===== src/rtl/mips_dbg_pkg.sv =====
// Shared encodings for the pipeline run/halt debug controller:
// host command opcodes, controller states and halt-cause codes.
package mips_dbg_pkg;

    typedef enum logic [1:0] {
        OP_RUN   = 2'd0,
        OP_HALT  = 2'd1,
        OP_STEP  = 2'd2,
        OP_RUN_N = 2'd3
    } cmd_op_e;

    typedef enum logic [1:0] {
        S_HALT  = 2'd0,
        S_RUN   = 2'd1,
        S_RUNN  = 2'd2,
        S_DRAIN = 2'd3
    } state_e;

    typedef enum logic [2:0] {
        CAUSE_RESET = 3'd0,
        CAUSE_HOST  = 3'd1,
        CAUSE_BP    = 3'd2,
        CAUSE_INSTR = 3'd3,
        CAUSE_COUNT = 3'd4
    } cause_e;

endpackage


===== src/rtl/pipe_perf_cnt.sv =====
// Free-running performance counters: enabled cycles and retired instructions.
// Both wrap modulo 2^CNT_W; only reset clears them.
module pipe_perf_cnt #(
    parameter int CNT_W = 32
) (
    input  logic             clk,
    input  logic             rst_n,
    input  logic             en,
    input  logic             retire_valid,
    output logic [CNT_W-1:0] cycle_cnt,
    output logic [CNT_W-1:0] retire_cnt
);

    always_ff @(posedge clk or negedge rst_n) begin
        if (!rst_n) begin
            cycle_cnt  <= '0;
            retire_cnt <= '0;
        end else if (en) begin
            cycle_cnt <= cycle_cnt + CNT_W'(1);
            if (retire_valid)
                retire_cnt <= retire_cnt + CNT_W'(1);
        end
    end

endmodule


===== src/rtl/pipe_run_ctrl.sv =====
// Run/halt controller: gates the pipeline via pipe_en/if_hold from host commands,
// PC breakpoint, HALT-instruction drain and RUN_N cycle budget.
module pipe_run_ctrl
    import mips_dbg_pkg::*;
#(
    parameter int PC_W         = 32,
    parameter int CNT_W        = 32,
    parameter int DRAIN_CYCLES = 4,
    parameter int AUTO_RUN     = 0
) (
    input  logic             clk,
    input  logic             rst_n,
    input  logic             cmd_valid,
    output logic             cmd_ready,
    input  logic [1:0]       cmd_op,
    input  logic [CNT_W-1:0] cmd_arg,
    input  logic             bp_en,
    input  logic [PC_W-1:0]  bp_addr,
    input  logic [PC_W-1:0]  if_pc,
    input  logic             halt_instr,
    input  logic             retire_valid,
    output logic             pipe_en,
    output logic             if_hold,
    output logic             halted,
    output logic [2:0]       halt_cause,
    output logic [CNT_W-1:0] cycle_cnt,
    output logic [CNT_W-1:0] retire_cnt
);

    localparam int     DW        = (DRAIN_CYCLES < 2) ? 1 : $clog2(DRAIN_CYCLES + 1);
    localparam state_e RST_STATE = (AUTO_RUN != 0) ? S_RUN : S_HALT;

    state_e           state, state_n;
    cause_e           cause, cause_n;
    logic [CNT_W-1:0] remaining, remaining_n;
    logic [DW-1:0]    drain_cnt, drain_n;
    logic             bp_skip, bp_skip_n;
    logic             cmd_acc, bp_hit, running;

    assign cmd_ready  = (state != S_DRAIN);
    assign cmd_acc    = cmd_valid && cmd_ready;
    assign running    = (state == S_RUN) || (state == S_RUNN);
    assign bp_hit     = bp_en && (if_pc == bp_addr) && !bp_skip;
    assign halted     = (state == S_HALT);
    assign halt_cause = cause;

    always_ff @(posedge clk or negedge rst_n) begin
        if (!rst_n) begin
            state     <= RST_STATE;
            cause     <= CAUSE_RESET;
            remaining <= '0;
            drain_cnt <= '0;
            bp_skip   <= 1'b0;
            pipe_en   <= (AUTO_RUN != 0);
            if_hold   <= 1'b0;
        end else begin
            state     <= state_n;
            cause     <= cause_n;
            remaining <= remaining_n;
            drain_cnt <= drain_n;
            bp_skip   <= bp_skip_n;
            pipe_en   <= (state_n != S_HALT);
            if_hold   <= (state_n == S_DRAIN);
        end
    end

    always_comb begin
        state_n     = state;
        cause_n     = cause;
        remaining_n = remaining;
        drain_n     = drain_cnt;
        // The skip only has to survive until the pipeline has moved once.
        bp_skip_n   = (state == S_HALT) ? bp_skip : 1'b0;
        case (state)
            S_HALT: begin
                if (cmd_acc) begin
                    case (cmd_op_e'(cmd_op))
                        OP_RUN:  state_n = S_RUN;
                        OP_STEP: begin
                            state_n     = S_RUNN;
                            remaining_n = CNT_W'(1);
                        end
                        OP_RUN_N: begin
                            if (cmd_arg != '0) begin
                                state_n     = S_RUNN;
                                remaining_n = cmd_arg;
                            end
                        end
                        default: ;
                    endcase
                end
            end
            S_RUN, S_RUNN: begin
                if (state == S_RUNN)
                    remaining_n = remaining - CNT_W'(1);
                // Priority: host HALT > halt_instr > breakpoint > count expiry.
                if (cmd_acc && (cmd_op_e'(cmd_op) == OP_HALT)) begin
                    state_n = S_HALT;
                    cause_n = CAUSE_HOST;
                end else if (halt_instr) begin
                    state_n = S_DRAIN;
                    drain_n = DW'(DRAIN_CYCLES);
                end else if (bp_hit) begin
                    state_n   = S_HALT;
                    cause_n   = CAUSE_BP;
                    bp_skip_n = 1'b1;
                end else if ((state == S_RUNN) && (remaining == CNT_W'(1))) begin
                    state_n = S_HALT;
                    cause_n = CAUSE_COUNT;
                end
            end
            S_DRAIN: begin
                drain_n = drain_cnt - DW'(1);
                if (drain_cnt <= DW'(1)) begin
                    state_n = S_HALT;
                    cause_n = CAUSE_INSTR;
                end
            end
            default: state_n = S_HALT;
        endcase
    end

    pipe_perf_cnt #(.CNT_W(CNT_W)) u_perf (
        .clk          (clk),
        .rst_n        (rst_n),
        .en           (pipe_en),
        .retire_valid (retire_valid),
        .cycle_cnt    (cycle_cnt),
        .retire_cnt   (retire_cnt)
    );

    logic unused_running;
    assign unused_running = running;

endmodule


===== config.mk =====
export PLATFORM = ihp-sg13g2
export DESIGN_NAME = pipe_run_ctrl
export DESIGN_NICKNAME = d
export VERILOG_FILES = /design/src/rtl/mips_dbg_pkg.sv /design/src/rtl/pipe_perf_cnt.sv /design/src/rtl/pipe_run_ctrl.sv
export SDC_FILE = /design/constraint.sdc
export NUM_CORES = 1
export LEC_CHECK = 0
export BUFFER_PORTS_ARGS = -buffer_cell sg13g2_buf_2
export CAP_MARGIN = 20
export CORE_ASPECT_RATIO = 0.5
export CORE_MARGIN = 20
export CORE_UTILIZATION = 54
export CTS_CLUSTER_DIAMETER = 120
export DETAILED_ROUTE_END_ITERATION = 16
export PLACE_DENSITY_LB_ADDON = 0.2
export REMOVE_ABC_BUFFERS = 1
export SKIP_LAST_GASP = 1
export SYNTH_ARGS = -nofsm -noshare
export SYNTH_HDL_FRONTEND = slang
export SYNTH_SLANG_ARGS = --single-unit

===== constraint.sdc =====
create_clock -name clk -period 1.8 [get_ports clk]
set_input_delay 0.09 -clock clk [delete_from_list [all_inputs] [get_ports clk]]
set_output_delay 0.09 -clock clk [all_outputs]
set_load 0.01 [all_outputs]

==> results.json, run 1 <==
{
  "status": "finished, violations left",
  "violations": "max-fanout violations",
  "power_density_nw_per_um2": 628,
  "cts_buffers": 17,
  "taps": 0,
  "grt_max_degree": 17,
  "synth_cell_types": 32,
  "final_cell_count_no_fill": 859,
  "hpwl_mm": 18.8,
  "setup_viol": 0,
  "drtPass1Iterations": 4,
  "layout.nets": 960,
  "track_usage_pct": 9.29,
  "crit_path_top_delay_cell": "dfrbpq_1",
  "final_util_pct": 70.4,
  "cts.repair.resized": 0,
  "fanout_violations": 1,
  "synth-seq-cells": 107,
  "seq_area_frac_synth_pct": 48.7,
  "drt_first_iter_violations": 371,
  "min_period_ps": 1600,
  "synthToLayoutAreaGrowth_pct": 23.2,
  "arrival_ps": 1780,
  "clock-sinks": 107,
  "grt_pass1_wl_mm": 36.5,
  "route.detailed.vias_per_inst": 6.14,
  "min_from": "halt_instr",
  "start_util_pct": 57.1,
  "overflow": 0,
  "post_drt_wl_per_cell_um": 27.5,
  "slew_headroom_pct": 85.2,
  "yosysWarnings": 1,
  "placeableCoreArea_um2": 18800,
  "gp_congestion": 0.621,
  "worstHoldPathCells": 3,
  "swShare_pct": 26.7,
  "num_antenna_cells": 0,
  "path_buf_inv": 0,
  "drt_drc_violations_left": 0,
  "clockBufferDepth": 2,
  "min_period_over_period_pct": 88.9,
  "cts-root-buf": "buf_8",
  "cts_tree": "built",
  "p_comb_share_pct": 24.9,
  "r2r_slack_ps": 200,
  "crit_chain": "nand4_1, nor4_1, and2_1, nand4_1, nor3_1, xor2_1",
  "fillers": 869,
  "io_pins": 175,
  "path_clk_slew_ps": 30,
  "num_rows": 25,
  "syn_avg_cell_area_um2": 16.9,
  "timing.rr.end": "u_perf.retire_cnt[19]",
  "postPlaceCellArea_um2": 12500,
  "critPathTopFamily": "simple AND/OR/NAND/NOR gates",
  "cp_max_fo": 7,
  "grt_pass1_vias": 5487,
  "worst_clock_skew_ps": 6.96,
  "p_int_w": 0.00610,
  "chipWidth_um": 240,
  "ir_worst_vdd_mv": 12.5,
  "leakagePower_nw": 438,
  "htree_levels": 4,
  "dieArea_um2": 33500,
  "clock.fmax_mhz": 625,
  "wl_mm": 23.6,
  "netlist_area_um2": 10800,
  "num_vias": 5277,
  "detail-route-antenna-nets": 0,
  "criticalPathCategory": "reg -> reg",
  "drive_gt1_share_pct": 23.7,
  "worstReg2RegStart": "pipe_en",
  "hold_class": "in -> reg",
  "finalSetupTns_ps": 0,
  "seq_power_share_pct": 50.8,
  "die_height_um": 140,
  "slowest_delay_ps": 260,
  "synthCells": 638,
  "drv_cap": 0,
  "final_area_um2": 13300,
  "antenna_found_initial": 0,
  "insertion_delay_ps": 300,
  "rr_worst_depth": 6,
  "crit_path_end_kind": "flip-flop",
  "hold_viol": 0,
  "rsz0062_at_grt": "no",
  "holdPathEnd": "halt_cause[0]",
  "numPortBuffers": 174,
  "pwr-share-clk_pct": 24.3,
  "crit_top_cell": "nand4_1",
  "slew_violations": 0,
  "required_ps": 1980,
  "power.switching_w": 0.00222,
  "max_slew.worst_pin.slew_ps": 371,
  "dp_cells": 836,
  "worstSetupStartpointType": "flip-flop"
}
-- worst register-to-register path: cells and delay by family (launching register included) --
kind / cells / stage delay [ps]
DFF: 1 / 260
and+or+nand+nor: 5 / 1100
xor gates and xnor gates: 1 / 130
-- worst max-delay path by stage --
stage,startpoint,to,slack [ps],depth (start not counted)
floorplan,state[1],remaining[13],30,6
global placement,pipe_en,u_perf.retire_cnt[19],290,6
detailed placement,pipe_en,u_perf.retire_cnt[19],230,6
CTS,pipe_en,u_perf.retire_cnt[19],250,6
global route,pipe_en,u_perf.retire_cnt[19],80,6
finish,pipe_en,u_perf.retire_cnt[19],200,6
-- logic make-up (layout without fill, tap and decap cells) --
family / Yosys count / count (layout) / synth area share, %
simple gates: 258 / 258 / 22.3
compound gates: 116 / 116 / 11.2
flops: 107 / 107 / 48.7
xor+xnor: 100 / 100 / 13.5
buf+inv: 54 / 275 / 3.78
mux: 3 / 3 / 0.506
-- synthesized netlist by cell type --
library cell | count | share of area, %
nand3_1 | 29 | 2.4
nor4_1 | 16 | 1.6
nand2b_1 | 7 | 0.59
buf_4 | 1 | 0.13
a221oi_1 | 1 | 0.13
or3_1 | 1 | 0.12
a21o_1 | 28 | 3.3
or2_1 | 4 | 0.34
buf_2 | 5 | 0.42
xnor2_1 | 77 | 10
nor2_1 | 60 | 4.0
a22oi_1 | 27 | 2.7
a21oi_1 | 20 | 1.7
and2_1 | 11 | 0.93
and3_1 | 5 | 0.59
inv_1 | 22 | 1.1
dfrbpq_1 | 107 | 49
nand3b_1 | 3 | 0.35
nand4_1 | 27 | 2.7
xor2_1 | 23 | 3.1
nor4_2 | 6 | 1.2
nor2b_1 | 3 | 0.25
and4_1 | 4 | 0.54
nor3_1 | 24 | 2.0
or4_1 | 5 | 0.67
buf_16 | 1 | 0.42
nand2_2 | 1 | 0.10
o21ai_1 | 40 | 3.4
buf_1 | 25 | 1.7
mux2_1 | 3 | 0.51
nand2_1 | 50 | 3.4
nor3_2 | 2 | 0.30
-- power groups by stage --
stage	registers, W	clock network [W]	logic (W)
2_1_floorplan	0.00422	0	0.00123
3_3_place_gp	0.00424	0	0.00198
3_5_place_dp	0.00425	0	0.00203
4_1_cts	0.00422	0.00206	0.00205
5_1_grt	0.00427	0.00213	0.00227
6_report	0.00423	0.00202	0.00207
-- flip-flops by register name, summed over array words and instances (netlist names) --
| name | flops |
|---|---|
| u_perf.retire_cnt | 32 |
| if_hold | 1 |
| bp_skip | 1 |
| halt_cause | 3 |
| u_perf.cycle_cnt | 32 |
| state | 2 |
| pipe_en | 1 |
| remaining | 32 |
| drain_cnt | 3 |
-- per-layer routing --
layer / wire, µm / track usage (%) / vias to the layer above
Metal2: 12200 / 22.7 / 2383
Metal4: 756 / 0 / 2
Metal3: 10700 / 15.3 / 141
Metal5: 3 / 0 / -
Metal1: - / - / 2751
-- cells in the final DEF (no fill, tap or decap), types with 4 or more instances in the layout --
| master | synthesis | final |
|---|---|---|
| a21o_1 | 28 | 28 |
| and2_1 | 11 | 11 |
| xnor2_1 | 77 | 77 |
| inv_1 | 22 | 27 |
| nor2_1 | 60 | 60 |
| xor2_1 | 23 | 23 |
| or4_1 | 5 | 5 |
| o21ai_1 | 40 | 40 |
| nor3_1 | 24 | 24 |
| buf_2 | 5 | 178 |
| buf_1 | 25 | 52 |
| and3_1 | 5 | 5 |
| nor4_2 | 6 | 6 |
| or2_1 | 4 | 4 |
| buf_16 | 1 | 16 |
| a22oi_1 | 27 | 27 |
| nand2_1 | 50 | 50 |
| dfrbpq_1 | 107 | 107 |
| nor4_1 | 16 | 16 |
| nand3_1 | 29 | 29 |
| nand4_1 | 27 | 27 |
| a21oi_1 | 20 | 20 |
| nand2b_1 | 7 | 7 |
| and4_1 | 4 | 4 |
-- per-stage QoR --
step                      hold WS (ps)  total power, W  setup slack [ps]
after detailed placement           275         0.00628               235
after global routing              27.7         0.00868              78.2
after global placement             269         0.00622               286
after CTS                         12.5         0.00833               254
final                             36.2         0.00832               199
after floorplan                    187         0.00545              31.4
-- layout make-up --
| type | count | area, µm² | area share [%] |
|---|---|---|---|
| flip-flops and latches | 107 | 5240 | 39.5 |
| clock inverters | 5 | 27.2 | 0.205 |
| repair buffers | 231 | 2010 | 15.2 |
| clock buffers | 17 | 749 | 5.65 |
| inverters | 22 | 120 | 0.903 |
| multi-input cells | 477 | 5110 | 38.5 |
-- timing repair --
action | 4_1_cts | 5_1_grt
endpoints found under the hold margin | 1 | 0
setup buffers | 0 | 0
hold buffers | 1 | 0
No activity file was read; power rests on OpenSTA's default activity.
==> run 2, diff against run 1 <==
--- a/config.mk
+++ b/config.mk
@@ -6,7 +6,6 @@
 export NUM_CORES = 1
 export LEC_CHECK = 0
 export BUFFER_PORTS_ARGS = -buffer_cell sg13g2_buf_2
-export CAP_MARGIN = 20
 export CORE_ASPECT_RATIO = 0.5
 export CORE_MARGIN = 20
 export CORE_UTILIZATION = 54
@@ -17,4 +16,5 @@
 export SKIP_LAST_GASP = 1
 export SYNTH_ARGS = -nofsm -noshare
 export SYNTH_HDL_FRONTEND = slang
+export SYNTH_HIERARCHICAL = 1
 export SYNTH_SLANG_ARGS = --single-unit
==> run 2 against run 1 <==
Against the previous run: the flow still finishes with violations (max-fanout violations); largest cell class unchanged; clock power about the same; sequential cell count did not move; sequential power about the same; combinational power up 9%; power grew 2.2%; die area is 2.5% lower; core utilization rose by 0.15 points; worst hold slack lost 17 ps; non-clock buffer count is 3 higher; wire length grew 0.23%; synthesized cell count down 4.9%; critical path type unchanged.
==> results.json, run 2 <==
{
  "grt_pass1_wl_mm": 36.9,
  "cts-root-buf": "buf_8",
  "top_layer_used": "Metal4",
  "route.detailed.vias_per_inst": 6.23,
  "power_density_nw_per_um2": 651,
  "drive_gt1_share_pct": 24.1,
  "regArea_um2": 5240,
  "synth_top_cell_by_area": "dfrbpq_1",
  "power.switching_w": 0.00232,
  "worstSetupStartpointType": "flip-flop",
  "slew_headroom_pct": 83.6,
  "placeableCoreArea_um2": 18500,
  "gp_congestion": 0.525,
  "die_height_um": 138,
  "drtPass1Iterations": 4,
  "insertion_delay_ps": 300,
  "violations": "max-fanout violations",
  "detail-route-antenna-nets": 0,
  "p_int_w": 0.00617,
  "worst_clock_skew_ps": 9.28,
  "hold_class": "in -> reg",
  "path_clk_slew_ps": 30,
  "multi_input_area_um2": 4900,
  "max_slew.worst_pin.slew_ps": 411,
  "post-cts-setup-buffers": 0,
  "holdPathEnd": "remaining[14]",
  "yosysWarnings": 4,
  "cp_max_fo": 5,
  "crit_path_end_kind": "flip-flop",
  "track_usage_pct": 9.65,
  "num_antenna_cells": 0,
  "num_rows": 25,
  "numPortBuffers": 174,
  "netlist_top_cells_count": "dfrbpq_1, xnor2_1, o21ai_1, nor2_1, nand2_1",
  "ir_worst_vdd_mv": 12.7,
  "worstReg2RegStart": "remaining[16]",
  "worstHoldPathCells": 3,
  "cts_hold_buf": 1,
  "whs_ps": 19.1,
  "synth_cell_types": 30,
  "wl_metal3_mm": 9.39,
  "fillers": 885,
  "leakagePower_nw": 423,
  "dieArea_um2": 32600,
  "drv_cap": 0,
  "synthToLayoutAreaGrowth_pct": 25.5,
  "criticalPathCategory": "reg -> reg",
  "syn_avg_cell_area_um2": 17.1,
  "clock-sinks": 107,
  "min_period_over_period_pct": 85.8,
  "setup_viol": 0,
  "netlist_area_um2": 10400,
  "post_drt_wl_per_cell_um": 28.1,
  "taps": 0,
  "drt_drc_violations_left": 0,
  "seq_power_share_pct": 49.7,
  "layout_common_cells": "buf_2, dfrbpq_1, xnor2_1",
  "layout.nets": 943,
  "grt_max_degree": 17,
  "cts.repair.resized": 0,
  "clockBufferDepth": 2,
  "min_period_ps": 1540,
  "pwr-share-clk_pct": 23.8,
  "synth_ff_type": "dfrbpq_1",
  "wl_metal2_mm": 13.5,
  "status": "finished, violations left",
  "cts_buffers": 17,
  "required_ps": 1960,
  "synth_most_common_cell": "dfrbpq_1",
  "synthTopCellsByArea": "dfrbpq_1, xnor2_1, o21ai_1",
  "layout_commonest_cell": "buf_2",
  "hold_viol": 0,
  "arrival_ps": 1700,
  "num_vias": 5248,
  "synth-seq-cells": 107,
  "p_comb_share_pct": 26.6,
  "rr_worst_depth": 7,
  "fanout_violations": 1,
  "r2r_slack_ps": 260,
  "io_pins": 175,
  "synthCells": 607,
  "wl_mm": 23.7,
  "swShare_pct": 27.3,
  "reg.largest.list": "remaining: 32 flops, u_perf/cycle_cnt: 32 flops, u_perf/retire_cnt: 32 flops",
  "cts_tree": "built",
  "finalSetupTns_ps": 0,
  "postPlaceCellArea_um2": 12300,
  "antenna_found_initial": 0,
  "drt_first_iter_violations": 298,
  "hpwl_mm": 19.1,
  "rsz0062_at_grt": "no",
  "final_area_um2": 13100,
  "start_util_pct": 56.2,
  "clock.fmax_mhz": 648,
  "slew_violations": 0,
  "overflow": 0,
  "grt_pass1_vias": 5469,
  "dr_wl_metal4_um": 861,
  "min_from": "cmd_arg[14]",
  "timing.rr.end": "remaining[26]",
  "htree_levels": 4,
  "chipWidth_um": 236,
  "yosysTopAreaCellShare_pct": 50.4,
  "seq_area_frac_synth_pct": 50.4
}
[run 2: cell count changes in the layout (fill, tap and decap cells not counted), moves of 7 or more]
cell / before / now
a21o_1: 28 / 7
a21oi_1: 20 / 27
nand2_1: 50 / 36
nor2_1: 60 / 41
o21ai_1: 40 / 64
[run 2: worst max-delay path by stage]
stage                                       end           startpoint  cells after the start  slack (ps)
after floorplan                   remaining[26]           cmd_arg[1]                      6        -350
after detailed placement          remaining[26]           cmd_arg[1]                      9         240
after global routing       u_perf/cycle_cnt[22]  u_perf/cycle_cnt[0]                      5         110
after CTS                 u_perf/retire_cnt[28]              pipe_en                      6         250
final                             remaining[26]        remaining[16]                      7         260
after global placement            remaining[26]           cmd_arg[1]                      9         310
[run 2: final cells by class]
cell class | instances | share of cell area, %
multi-input cells | 461 | 37.6
repair buffers | 234 | 15.6
inverters | 18 | 0.750
clock inverters | 5 | 0.208
flip-flops and latches | 107 | 40.1
clock buffers | 17 | 5.74
[run 2: layer usage]
metal	GRT usage, %	vias to the layer above
Metal1	-	2708
Metal2	25.7	2399
Metal3	13.9	141
Metal4	0.240	0
Metal5	0	-
[run 2: power by group through the flow]
stage          Combinational [W]  Sequential (W)  Clock [W]
6_report                 0.00226         0.00422    0.00202
3_3_place_gp             0.00219         0.00423          0
5_1_grt                  0.00252         0.00428    0.00213
4_1_cts                  0.00225         0.00422    0.00206
3_5_place_dp             0.00223         0.00425          0
2_1_floorplan            0.00135         0.00422          0
[run 2: metrics by stage]
| step | worst slack (ps) | instances | utilization [%] | power [W] |
|---|---|---|---|---|
| 3_5_place_dp | 244 | 819 | 66.3 | 0.00649 |
| 6_report | 256 | 842 | 70.6 | 0.00850 |
| 2_1_floorplan | -353 | 586 | - | 0.00558 |
| 4_1_cts | 250 | 842 | 70.6 | 0.00853 |
| 3_3_place_gp | 308 | 819 | 66.3 | 0.00642 |
| 5_1_grt | 109 | 842 | 70.6 | 0.00892 |
[run 2: cell families after synthesis]
| group | count (synthesis) | synth area share, % |
|---|---|---|
| compound gates | 126 | 11.8 |
| xor+xnor | 95 | 13.3 |
| buf+inv | 39 | 2.48 |
| flops | 107 | 50.4 |
| mux | 1 | 0.174 |
| simple gates | 239 | 21.9 |
[run 2: critical path, stage by stage, from the launching register on]
cell and delay, ps:
dfrbpq_1 220, nor4_2 250, nand4_1 320, nor4_2 180, buf_1 160, a22oi_1 80
or2_1 120, o21ai_1 80
